### config.mk
export PLATFORM = asap7
export DESIGN_NAME = mcp_instr_fetch_reg
export DESIGN_NICKNAME = d
export VERILOG_FILES = /design/src/rtl/mcp_instr_fetch_reg.sv
export SDC_FILE = /design/constraint.sdc
export NUM_CORES = 1
export LEC_CHECK = 0
export BUFFER_PORTS_ARGS = -buffer_cell BUFx2_ASAP7_75t_R
export CAP_MARGIN = 10
export CORE_ASPECT_RATIO = 1.4
export CORE_UTILIZATION = 45
export CORNER = BC
export CTS_CLUSTER_DIAMETER = 5
export DETAILED_ROUTE_END_ITERATION = 10
export GPL_ROUTABILITY_DRIVEN = 0
export GPL_TIMING_DRIVEN = 0
export PLACE_DENSITY_LB_ADDON = 0.05
export SLEW_MARGIN = 10
export SYNTH_ARGS = -nofsm -noshare
export SYNTH_HDL_FRONTEND = slang
export SYNTH_SLANG_ARGS = --single-unit
### constraint.sdc
# times in ps, capacitances in fF
create_clock -name CLK -period 212 [get_ports CLK]
set_clock_uncertainty 15 [all_clocks]
set_input_delay 21.2 -clock CLK [delete_from_list [all_inputs] [get_ports CLK]]
set_output_delay 21.2 -clock CLK [all_outputs]
set_load 5 [all_outputs]
### src/rtl/mcp_instr_fetch_reg.sv
// Multicycle MIPS instruction fetch + instruction register: one memory read per request, IR held between fetches.
// Optional fetch timeout with sticky error state is enabled by defining MCP_FETCH_TIMEOUT_EN.
module mcp_instr_fetch_reg #(
   parameter int unsigned WL      = 32,
   parameter int unsigned TIMEOUT = 15
) (
   input  logic          CLK,
   input  logic          RST,
   input  logic          fetch_start,
   input  logic [WL-1:0] PC,
   output logic          mem_req,
   output logic [WL-1:0] mem_addr,
   input  logic [WL-1:0] mem_rdata,
   input  logic          mem_ack,
   output logic [WL-1:0] IR,
   output logic [5:0]    Opcode,
   output logic [4:0]    Rs,
   output logic [4:0]    Rt,
   output logic [4:0]    Rd,
   output logic [4:0]    Shamt,
   output logic [5:0]    Funct,
   output logic [15:0]   Imm,
   output logic [25:0]   Jaddr,
   output logic          ir_valid,
   output logic          busy,
   output logic          fetch_err
);

   // Elaboration-time parameter sanity checks
   if (WL < 32) begin : g_bad_wl
      $error("mcp_instr_fetch_reg: WL must be at least 32");
   end
   if ((TIMEOUT < 1) || (TIMEOUT > 255)) begin : g_bad_timeout
      $error("mcp_instr_fetch_reg: TIMEOUT must be in 1..255");
   end

   localparam logic [1:0] S_IDLE = 2'b00;
   localparam logic [1:0] S_WAIT = 2'b01;
`ifdef MCP_FETCH_TIMEOUT_EN
   localparam logic [1:0] S_ERR  = 2'b10;
   localparam int unsigned CW    = $clog2(TIMEOUT + 1);

   logic [CW-1:0] r_tmo;
   logic [CW-1:0] w_tmo_nxt;
   logic          r_err;
   logic          w_err_nxt;
`endif

   logic [1:0]    r_state;
   logic [1:0]    w_state_nxt;
   logic [WL-1:0] r_ir;
   logic [WL-1:0] w_ir_nxt;
   logic [WL-1:0] r_addr;
   logic [WL-1:0] w_addr_nxt;
   logic          r_valid;
   logic          w_valid_nxt;
   logic          r_req;
   logic          r_busy;

   // Next-state and next-register-value logic
   always_comb begin
      w_state_nxt = r_state;
      w_ir_nxt    = r_ir;
      w_addr_nxt  = r_addr;
      w_valid_nxt = r_valid;
`ifdef MCP_FETCH_TIMEOUT_EN
      w_tmo_nxt   = r_tmo;
      w_err_nxt   = r_err;
`endif
      case (r_state)
         S_IDLE: begin
            if (fetch_start) begin
               w_state_nxt = S_WAIT;
               w_addr_nxt  = PC;
               w_valid_nxt = 1'b0;
`ifdef MCP_FETCH_TIMEOUT_EN
               w_tmo_nxt   = '0;
`endif
            end
         end
         S_WAIT: begin
            if (mem_ack) begin
               w_state_nxt = S_IDLE;
               w_ir_nxt    = mem_rdata;
               w_valid_nxt = 1'b1;
            end
`ifdef MCP_FETCH_TIMEOUT_EN
            else if (r_tmo == CW'(TIMEOUT - 1)) begin
               // Edge ending the last allowed request cycle
               w_state_nxt = S_ERR;
               w_valid_nxt = 1'b0;
               w_err_nxt   = 1'b1;
            end else begin
               w_tmo_nxt   = r_tmo + CW'(1);
            end
`endif
         end
`ifdef MCP_FETCH_TIMEOUT_EN
         S_ERR: begin
            w_valid_nxt = 1'b0;
            w_err_nxt   = 1'b1;
         end
`endif
         default: begin
            w_state_nxt = S_IDLE;
         end
      endcase
   end

   // State and output registers, synchronous reset
   always_ff @(posedge CLK) begin
      if (RST) begin
         r_state <= S_IDLE;
         r_ir    <= '0;
         r_addr  <= '0;
         r_valid <= 1'b0;
         r_req   <= 1'b0;
         r_busy  <= 1'b0;
`ifdef MCP_FETCH_TIMEOUT_EN
         r_tmo   <= '0;
         r_err   <= 1'b0;
`endif
      end else begin
         r_state <= w_state_nxt;
         r_ir    <= w_ir_nxt;
         r_addr  <= w_addr_nxt;
         r_valid <= w_valid_nxt;
         r_req   <= (w_state_nxt == S_WAIT);
         r_busy  <= (w_state_nxt == S_WAIT);
`ifdef MCP_FETCH_TIMEOUT_EN
         r_tmo   <= w_tmo_nxt;
         r_err   <= w_err_nxt;
`endif
      end
   end

   assign mem_req  = r_req;
   assign busy     = r_busy;
   assign mem_addr = r_addr;
   assign IR       = r_ir;
   assign ir_valid = r_valid;
`ifdef MCP_FETCH_TIMEOUT_EN
   assign fetch_err = r_err;
`else
   assign fetch_err = 1'b0;
`endif

   // Field slices are combinational views of IR
   assign Opcode = r_ir[31:26];
   assign Rs     = r_ir[25:21];
   assign Rt     = r_ir[20:16];
   assign Rd     = r_ir[15:11];
   assign Shamt  = r_ir[10:6];
   assign Funct  = r_ir[5:0];
   assign Imm    = r_ir[15:0];
   assign Jaddr  = r_ir[25:0];

endmodule
# Word level (Yosys, flattened, before mapping)
# Cells that the tools add are included.
# Widths: inputs -> output; s select.
totals:
  regBits: 68
  latch_bits: 0
  ramBits: 0
  rom_bits: 0
  inputBits: 68
  out_inout_bits: 142
  word_cells: 20
  n_memories: 0
classes:
  addsub: 0
  mul: 0
  n_div: 0
  order_cmp: 0
  eq_ne: 4
  shift: 0
  mux: 6
  n_bitwise: 0
  n_reduce_logical: 5
op_table:
  columns: ["op", "n"]
  rows:
  - ["$eq 2x1->1 const B", 2]
  - ["$mux 2", 2]
  - ["$ne 2x2->1 const B", 2]
  - ["$pmux 2 s2", 1]
  - ["$reduce_and 2->1", 2]
  - ["$reduce_and 3->1", 1]
  - ["$logic_not 2->1", 1]
  - ["$mux 1", 2]
  - ["$pmux 1 s2", 1]
  - ["$reduce_bool 2->1", 1]

# Depth between registers and ports, before layout
# Gate-level depths: netlist (run 1).
depth:
  ltp_word: 3
  depth_mapped: 6
  mapped_depth_nobuf: 3

# Least setup slack after synthesis (run 1)
# No wires, ideal clock.
synth_timing:
  path_kind: "register -> register"
  from: "register r_state[0]"
  to: "register r_ir[0], in the netlist IR[0]"
  setup_ps: 15.3
  arrival_ps: 127.6
  t_required_ps: 181.7
  slack_ps: 54.2
  stages_incl_launch_ff: 6
  n_path_buf: 2
  period_less_slack_ps: 157.8
  path_cell_list: "DFFHQNx1 BUFx6f INVx2 AND2x2 BUFx2 OA211x2"
synth_via:
  elab_chain_cells: 2
synth_rtl:
  columns: ["element", "line_no", "text"]
  rows:
  - ["start, declared", "49", "logic [1:0] r_state;"]
  - ["start signal, assigned", "124", "r_state <= w_state_nxt;"]
  - ["$eq 2x1->1", "70", "case (r_state)"]
  - ["$reduce_and 2->1 (no source line)", null, null]
  - ["end signal, assigned", "125", "r_ir <= w_ir_nxt;"]
  - ["end, declared", "51", "logic [WL-1:0] r_ir;"]
# No other way between the ends.
# A chain may end at the register's enable or synchronous reset.

==> results.sh, run 1 <==
export IMPL_cp_max_fo=8
export IMPL_grt_overflow=0
export IMPL_yosysSeqAreaShare=0.443
export IMPL_min_period_over_period=0.849
export IMPL_power_switching_w=0.000400
export IMPL_clock_fmax_mhz=5550
export IMPL_synth_comb_area_leader="buffers and inverters"
export IMPL_ys_ff_latch=66
export IMPL_p_sw_frac=0.313
export IMPL_cpMostUsedCell="BUFx2"
export IMPL_area_delta_synth_final_pct=61.3
export IMPL_n_antenna_cell=0
export IMPL_timing_hold_ws_ps=2.24
export IMPL_startpoint_type="flip-flop"
export IMPL_h_tree_depth=3
export IMPL_track_usage=0.102
export IMPL_ctsResizeCount=0
export IMPL_route_detailed_drc=0
export IMPL_cts_buffers=9
export IMPL_synth_fp_nets=437
export IMPL_cts_tree="built"
export IMPL_antenna_left=0
export IMPL_end_kind="primary output"
export IMPL_p_seq_frac=0.414
export IMPL_dpl_cell_area_um2=61.1
export IMPL_finalInstanceArea_um2=70.1
export IMPL_ir_worst_vdd_uv=6360
export IMPL_power_per_cell_area_nw_per_um2=18200
export IMPL_vias_per_cell=5.50
export IMPL_grt_pass1_wl_um=1870
export IMPL_p_comb_frac=0.320
export IMPL_detail_route_wirelength_um=1160
export IMPL_synthesis_instances=369
export IMPL_synth_simple_gate_area_share=0.138
export IMPL_dr_wl_m3_um=536
export IMPL_avgSynthCellArea_um2=0.118
export IMPL_tns_ps=0
export IMPL_rows=42
export IMPL_place_inst=661
export IMPL_die_area_um2=140
export IMPL_fp_coreArea_um2=93.7
export IMPL_io_buffers=208
export IMPL_clock_power_share=0.266
export IMPL_die_y_um=13.6
export IMPL_ys_warn_count=1
export IMPL_crit_required_ps=176
export IMPL_crit_arrival_ps=144
export IMPL_drt_iter0_drc=91
export IMPL_p_int_w=0.000877
export IMPL_synth_xor_area_frac=0
export IMPL_fin_nets=757
export IMPL_drv_cap=0
export IMPL_clk_pin_slew_ps=17
export IMPL_cts_buffer_depth=2
export IMPL_p_leak_nw=44.2
export IMPL_clock_latency_ps=45
export IMPL_outcome="finished, final reports clean"
export IMPL_drt_m2_wl_um=381
export IMPL_dr_pass1_iters=3
export IMPL_max_slew_worst_pin_slew_ps=44.1
export IMPL_grt_pass1_vias=4271
export IMPL_m4WireLength_um=152
export IMPL_clock_sinks=66
export IMPL_die_w_um=10.3
export IMPL_fill_cells=501
export IMPL_drive_above_1_share=0.710
export IMPL_setup_viol=0
export IMPL_cts_root_buf="BUFx4"
export IMPL_syn_cell_area_um2=43.5
export IMPL_synth_fa_ha_area_frac=0
export IMPL_stdcell_count=778
export IMPL_hold_viol_final=0
export IMPL_rsz0062_at_grt="false"
export IMPL_dp_hpwl_um=856
export IMPL_synth_distinct_cells=14
export IMPL_crit_path_cell_trace="BUFx6f -> INVx2 -> BUFx2 -> BUFx2"
export IMPL_vias=4278
export IMPL_crit_slowest_cell="DFFHQNx1"
export IMPL_io_pin_count=210
export IMPL_wl_per_cell_um=1.49
export IMPL_start_util=0.464
export IMPL_fin_crit_ps=180
export IMPL_critical_path_class="reg2out"
export IMPL_holdCritPathClass="in2reg"
export IMPL_maxSlewViolCount=0
export IMPL_slew_headroom=0.862
export IMPL_critPathMaxStageDelay_ps=40
export IMPL_p_total_w=0.00128
export IMPL_grt_max_degree=11
export IMPL_synth_compound_area_frac=0.177
[worst max-delay path, delay by kind of cell (launching register included)]
family / cells / cell delay [ps]
flops: 1 / 40
buf+inv: 4 / 57
[through the flow]
stage | util | worst slack, ps
after floorplan | - | 54.2
after global placement | 0.652 | 52.3
after detailed placement | 0.652 | 52.4
after CTS | 0.749 | 31.6
after global routing | 0.749 | 24.9
final | 0.749 | 32.0
[flip-flops by register name (all words and copies together) (netlist names)]
signal    cells
mem_addr     32
r_state       1
IR           32
ir_valid      1
[path summary, 6_finish.rpt]
kind,from,to,slack [ps],cells past startpoint
worst max-delay path,r_state[0]$_SDFF_PP0_,mem_req,32,4
worst min-delay path,PC[29],mem_addr[29]$_SDFFE_PP0P_,2,4
worst max register to register,r_state[0]$_SDFF_PP0_,mem_addr[22]$_SDFFE_PP0P_,55,5
worst min register to register,ir_valid$_SDFFE_PP0P_,ir_valid$_SDFFE_PP0P_,35,2
[cells in the mapped netlist]
library cell / n / share of area
INVx2: 1 / 0.0013
DFFHQNx1: 66 / 0.44
NOR2x1: 2 / 0.0040
AO32x1: 1 / 0.0027
OA21x2: 1 / 0.0023
AND2x2: 1 / 0.0020
NAND2x1: 32 / 0.064
BUFx6f: 3 / 0.010
OA211x2: 64 / 0.17
OR3x1: 32 / 0.064
NAND2x2: 1 / 0.0034
TIELOx1: 1 / 0.0010
INVx1: 67 / 0.067
BUFx2: 97 / 0.16
[metal layers]
metal,share of wire,track usage,up-vias
M1,-,-,1744
M2,0.33,0.187,2090
M3,0.46,0.205,329
M4,0.13,0.0644,115
M5,0.076,0.0468,0
M6,0,0,0
M7,0,0,-
[what timing repair did]
item	in CTS	in global routing
hold endpoints to repair	66	0
setup buffers	0	0
hold buffers	101	0
[kinds of logic after synthesis]
group / Yosys count
compound gates: 66
buf+inv: 168
flops: 66
other cells: 1
simple gates: 68
[layout make-up]
type                            instances  area [µm²]  area share
Multi-Input combinational cell        134        13.7       0.195
Timing Repair Buffer                  309        22.5       0.321
Tie cell                                1      0.0437    0.000624
Buffer                                100        7.51       0.107
Sequential cell                        66        19.2       0.274
Inverter                               68        2.99      0.0426
Clock buffer                           15        1.60      0.0229
Clock inverter                          1      0.0729     0.00104
Tap cell                               84        2.45      0.0349
[cells in the final DEF (no fill, tap or decap)]
cell type,n
AND2x2,1
AO32x1,1
BUFx12,1
BUFx2,409
BUFx4,9
BUFx4f,2
BUFx6f,3
DFFHQNx1,66
INVx1,67
INVx2,1
INVx3,1
NAND2x1,32
NAND2x2,1
NOR2x1,2
OA211x2,64
OA21x2,1
OR3x1,32
TIELOx1,1
[power groups by stage]
stage	sequential [W]	clock [W]	combinational, W
after floorplan	0.000543	0	0.000253
after global placement	0.000544	0	0.000365
after detailed placement	0.000544	0	0.000366
after CTS	0.000529	0.000341	0.000409
after global routing	0.000530	0.000357	0.000425
final	0.000529	0.000340	0.000408
No activity file was read; power rests on OpenSTA's default activity.
==> run 2: changes to the inputs <==
CORE_UTILIZATION = 41   (was 45)
clock period = 160 ps   (was 212 ps; I/O delays follow)
==> run 2 against run 1 <==
  * The run now ends with setup timing unresolved
  * Largest cell class unchanged
  * Sequential share of layout area shrank 4.5 points
  * Critical path type is now reg2reg
  * Combinational power up 69%
  * Sequential power rose by 33%
  * Worst setup slack worse by 38 ps
  * Largest power group unchanged
  * Final area is 20% higher
==> results.sh, run 2 (synthesized netlist as in run 1, its figures left out) <==
export IMPL_m4WireLength_um=151
export IMPL_p_int_w=0.00144
export IMPL_rsz0062_at_grt="true"
export IMPL_startpoint="r_state[0]$_SDFF_PP0_"
export IMPL_wl_per_cell_um=1.69
export IMPL_reg2reg_depth=7
export IMPL_die_w_um=10.7
export IMPL_outcome="finished with violations"
export IMPL_ir_worst_vdd_uv=9020
export IMPL_worstReg2RegEnd="mem_addr[16]$_SDFFE_PP0P_"
export IMPL_final_common_cell="BUFx2"
export IMPL_vias_per_cell=5.61
export IMPL_critPathMaxStageDelay_ps=40
export IMPL_drv_cap=0
export IMPL_crit_required_ps=186
export IMPL_drt_iter0_drc=102
export IMPL_detail_route_wirelength_um=1430
export IMPL_reg2reg_setup_slack_ps=-6
export IMPL_p_sw_frac=0.299
export IMPL_vias=4740
export IMPL_clk_pin_slew_ps=19
export IMPL_start_util=0.424
export IMPL_crit_arrival_ps=192
export IMPL_p_total_w=0.00206
export IMPL_r2r_start="r_state[0]$_SDFF_PP0_"
export IMPL_io_buffers=208
export IMPL_grt_pass1_vias=4589
export IMPL_min_period_over_period=1.04
export IMPL_holdCritPathClass="in2reg"
export IMPL_track_usage=0.107
export IMPL_rows=44
export IMPL_drt_m2_wl_um=452
export IMPL_startpoint_type="flip-flop"
export IMPL_violations="setup timing"
export IMPL_io_pin_count=210
export IMPL_end_kind="flip-flop"
export IMPL_setup_viol=22
export IMPL_cts_buffer_depth=2
export IMPL_dr_pass1_iters=4
export IMPL_grt_max_degree=14
export IMPL_dp_hpwl_um=897
export IMPL_layout_setup_ws_ps=-6.05
export IMPL_max_slew_worst_pin_slew_ps=29.2
export IMPL_die_area_um2=152
export IMPL_cp_endpoint="mem_addr[16]$_SDFFE_PP0P_"
export IMPL_top_layer="M5"
export IMPL_cpMostUsedCell="BUFx6f"
export IMPL_final_cell_mix="BUFx2, BUFx6f, BUFx3, DFFHQNx1, OA211x2"
export IMPL_antenna_left=0
export IMPL_grt_pass1_wl_um=2060
export IMPL_crit_slowest_cell="DFFHQNx1"
export IMPL_dp_slack_ps=-0.463
export IMPL_cts_root_buf="BUFx4"
export IMPL_hold_viol_final=0
export IMPL_cts_buffers=9
export IMPL_die_y_um=14.2
export IMPL_p_leak_nw=60.9
export IMPL_crit_path_cell_trace="BUFx6f -> BUFx6f -> NAND2x2 -> BUFx6f -> BUFx6f -> NAND2x1 -> OA211x2"
export IMPL_clock_power_share=0.325
export IMPL_drive_above_1_share=0.774
export IMPL_route_detailed_drc=0
export IMPL_power_switching_w=0.000616
export IMPL_grt_overflow=0
export IMPL_power_per_cell_area_nw_per_um2=24600
export IMPL_clock_latency_ps=47
export IMPL_area_delta_synth_final_pct=92.9
export IMPL_cts_tree="built"
export IMPL_p_seq_frac=0.341
export IMPL_maxSlewViolCount=0
export IMPL_critical_path_class="reg2reg"
export IMPL_cp_max_fo=7
export IMPL_fin_nets=820
export IMPL_timing_hold_ws_ps=1.12
export IMPL_dr_wl_m3_um=727
export IMPL_h_tree_depth=3
export IMPL_fin_crit_ps=166
export IMPL_clock_fmax_mhz=6020
export IMPL_fp_coreArea_um2=103
export IMPL_p_comb_frac=0.334
export IMPL_n_antenna_cell=0
export IMPL_slew_headroom=0.909
export IMPL_clock_sinks=66
[run 2: cell count changes in the layout (fill, tap and decap cells not counted), moves of 2 or more]
cell and change:
INVx5 +2, BUFx6f +80, INVx1 -30, BUFx12f +3, BUFx24 +3, BUFx3 +76, BUFx2 -102, INVx2 +29
[run 2: metal layers]
metal  vias up  GRT usage
M7           -          0
M6           0          0
M5           0     0.0483
M4         124     0.0523
M3         352      0.226
M2        2394      0.193
M1        1870          -
[run 2: critical path, delay by kind of cell, from the launching register on]
family / cells / cell delay [ps]
AOI/OAI and AO/OA: 1 / 20
DFF: 1 / 40
and+or+nand+nor: 2 / 19
buffers and inverters: 4 / 63
[run 2: power by group through the flow]
stage	sequential [W]	clock (W)	combinational (W)
global placement	0.000721	0	0.000484
global route	0.000705	0.000690	0.000711
detailed placement	0.000722	0	0.000487
finish	0.000704	0.000669	0.000689
CTS	0.000703	0.000671	0.000607
floorplan	0.000720	0	0.000336
[run 2: area by class of cell]
type / instances / area, µm²
Fill cell: 467 / 18.8
Timing Repair Buffer: 373 / 33.0
Buffer: 99 / 9.27
Tie cell: 1 / 0.0437
Sequential cell: 66 / 19.2
Clock inverter: 4 / 0.394
Multi-Input combinational cell: 134 / 13.7
Tap cell: 88 / 2.57
Inverter: 68 / 3.46
Clock buffer: 12 / 2.23
[run 2: what timing repair did]
action	in CTS	in global routing
setup buffers	4	0
hold buffers	138	20
endpoints found under the hold margin	66	20
setup endpoints to repair	76	134
gates cloned	0	3
pin swaps	1	0
gates resized for setup	168	186
[run 2: worst min path at each step]
stage	from	end	slack [ps]	cells after the start
after floorplan	RST	r_state[0]$_SDFF_PP0_	-3	1
after global placement	RST	r_state[0]$_SDFF_PP0_	13	2
after detailed placement	RST	r_state[0]$_SDFF_PP0_	13	2
after CTS	PC[9]	mem_addr[9]$_SDFFE_PP0P_	-4	4
after global routing	mem_rdata[9]	IR[9]$_SDFFE_PP0P_	0.03	4
final	mem_rdata[9]	IR[9]$_SDFFE_PP0P_	1	4
[run 2: per-stage QoR]
step	utilization	cell area, µm²	setup TNS [ps]	instances
finish	0.817	83.9	-85.9	845
global placement	0.596	61.2	0	665
CTS	0.755	77.5	-25.0	823
global route	0.817	83.9	-335	845
floorplan	-	43.5	0	369
detailed placement	0.596	61.2	-1.61	665
==> run 3: changes to the inputs <==
CORE_ASPECT_RATIO = 0.7   (was 1.4)
==> run 3 against run 2 <==
  * The run still ends with setup timing unresolved
  * Total power shrank 7.7%
  * Clock-buffer cell count grew 1
  * Worst setup slack lost 0.75 ps
==> results.sh, run 3 (synthesized netlist as in run 1, its figures left out) <==
export IMPL_outcome="finished with violations"
export IMPL_violations="setup timing"
export IMPL_fin_nets=811
export IMPL_startpoint_type="flip-flop"
export IMPL_dr_pass1_iters=4
export IMPL_cts_tree="built"
export IMPL_rsz0062_at_grt="true"
export IMPL_place_inst=639
export IMPL_wl_per_cell_um=1.73
export IMPL_io_pin_count=210
export IMPL_clk_pin_slew_ps=16
export IMPL_hold_viol_final=0
export IMPL_n_antenna_cell=0
export IMPL_min_from="mem_rdata[28]"
export IMPL_cp_endpoint="mem_addr[16]$_SDFFE_PP0P_"
export IMPL_clock_sinks=66
export IMPL_top_layer="M5"
export IMPL_track_usage=0.101
export IMPL_fin_crit_ps=167
export IMPL_dr_wl_m3_um=653
export IMPL_r2r_start="r_state[0]$_SDFF_PP0_"
export IMPL_setup_viol=20
export IMPL_die_area_um2=152
export IMPL_m4WireLength_um=147
export IMPL_area_delta_synth_final_pct=87.8
export IMPL_maxSlewViolCount=0
export IMPL_crit_slowest_cell="DFFHQNx1"
export IMPL_cpMostUsedCell="BUFx6f"
export IMPL_antenna_left=0
export IMPL_drt_iter0_drc=84
export IMPL_grt_pass1_vias=4495
export IMPL_die_w_um=14.3
export IMPL_slew_headroom=0.907
export IMPL_startpoint="r_state[0]$_SDFF_PP0_"
export IMPL_drt_m2_wl_um=505
export IMPL_end_kind="flip-flop"
export IMPL_detail_route_wirelength_um=1400
export IMPL_critPathMaxStageDelay_ps=38
export IMPL_route_detailed_drc=0
export IMPL_reg2reg_setup_slack_ps=-7
export IMPL_cts_root_buf="BUFx4"
export IMPL_crit_arrival_ps=196
export IMPL_grt_overflow=0
export IMPL_vias_per_cell=5.75
export IMPL_final_cell_mix="BUFx2, BUFx3, BUFx6f, DFFHQNx1, OA211x2"
export IMPL_clock_fmax_mhz=6000
export IMPL_dp_hpwl_um=871
export IMPL_crit_path_cell_trace="BUFx6f -> BUFx6f -> NAND2x2 -> BUFx6f -> BUFx6f -> NAND2x1 -> OA211x2"
export IMPL_final_common_cell="BUFx2"
export IMPL_critical_path_class="reg2reg"
export IMPL_max_slew_worst_pin_slew_ps=29.6
export IMPL_h_tree_depth=3
export IMPL_fp_coreArea_um2=103
export IMPL_stdcell_count=810
export IMPL_cts_buffers=9
export IMPL_rows=31
export IMPL_drv_cap=0
export IMPL_grt_max_degree=12
export IMPL_timing_hold_ws_ps=1.86
export IMPL_holdCritPathClass="in2reg"
export IMPL_min_period_over_period=1.04
export IMPL_die_y_um=10.6
export IMPL_ir_worst_vdd_uv=7450
export IMPL_clock_latency_ps=45
export IMPL_cp_max_fo=7
export IMPL_dp_slack_ps=0.307
export IMPL_worstReg2RegEnd="mem_addr[16]$_SDFFE_PP0P_"
export IMPL_io_buffers=208
export IMPL_grt_pass1_wl_um=1990
export IMPL_reg2reg_depth=7
export IMPL_cts_buffer_depth=2
export IMPL_crit_required_ps=190
export IMPL_p_leak_nw=59.5
export IMPL_drive_above_1_share=0.769
export IMPL_start_util=0.424
export IMPL_vias=4661
export IMPL_power_per_cell_area_nw_per_um2=23300
export IMPL_layout_setup_ws_ps=-6.80
run 3: layout make-up:
| class | count | area [µm²] |
|---|---|---|
| Clock inverter | 3 | 0.219 |
| Multi-Input combinational cell | 134 | 13.7 |
| Timing Repair Buffer | 364 | 32.1 |
| Inverter | 68 | 3.43 |
| Fill cell | 466 | 21.0 |
| Buffer | 99 | 9.35 |
| Tie cell | 1 | 0.0437 |
| Tap cell | 62 | 1.81 |
| Clock buffer | 13 | 1.74 |
| Sequential cell | 66 | 19.2 |
run 3: what timing repair did:
| item | CTS | global route |
|---|---|---|
| hold buffers | 133 | 13 |
| setup endpoints to repair | 72 | 127 |
| cloned | 0 | 2 |
| gates resized for setup | 107 | 237 |
| hold endpoints to repair | 66 | 13 |
| setup buffers | 5 | 3 |
| pin swaps | 1 | 0 |
run 3: critical path, delay by kind of cell, from the launching register on:
kind                   cells  cell delay [ps]
AO/OA/AOI/OAI              1               26
flip-flops                 1               38
buffers and inverters      4               63
AND/OR/NAND/NOR            2               21
run 3: worst min-delay path by stage:
stage | to | slack [ps] | cells after the start
finish | IR[28]$_SDFFE_PP0P_ | 2 | 4
global route | IR[28]$_SDFFE_PP0P_ | 0.07 | 4
CTS | mem_addr[12]$_SDFFE_PP0P_ | -3 | 4
detailed placement | r_state[0]$_SDFF_PP0_ | 13 | 2
global placement | r_state[0]$_SDFF_PP0_ | 13 | 2
floorplan | r_state[0]$_SDFF_PP0_ | -3 | 1
run 3: per-layer routing:
metal	global-route usage	vias up
M3	0.199	336
M6	0	0
M2	0.198	2342
M1	-	1852
M5	0.0481	0
M7	0	-
M4	0.0537	131
run 3: stage by stage:
| stage | total power (W) | instance area [µm²] | util | TNS [ps] |
|---|---|---|---|---|
| floorplan | 0.00106 | 43.5 | - | 0 |
| global placement | 0.00121 | 60.4 | 0.589 | 0 |
| detailed placement | 0.00121 | 60.4 | 0.589 | 0 |
| CTS | 0.00181 | 74.4 | 0.725 | -18.9 |
| global route | 0.00195 | 81.6 | 0.796 | -268 |
| finish | 0.00190 | 81.6 | 0.796 | -62.2 |
run 3: report_power, final:
| group | internal, W | leakage [nW] | switching [W] |
|---|---|---|---|
| sequential | 0.000677 | 10.7 | 0.0000275 |
| combinational | 0.000362 | 47.2 | 0.000320 |
| clock | 0.000284 | 1.60 | 0.000232 |
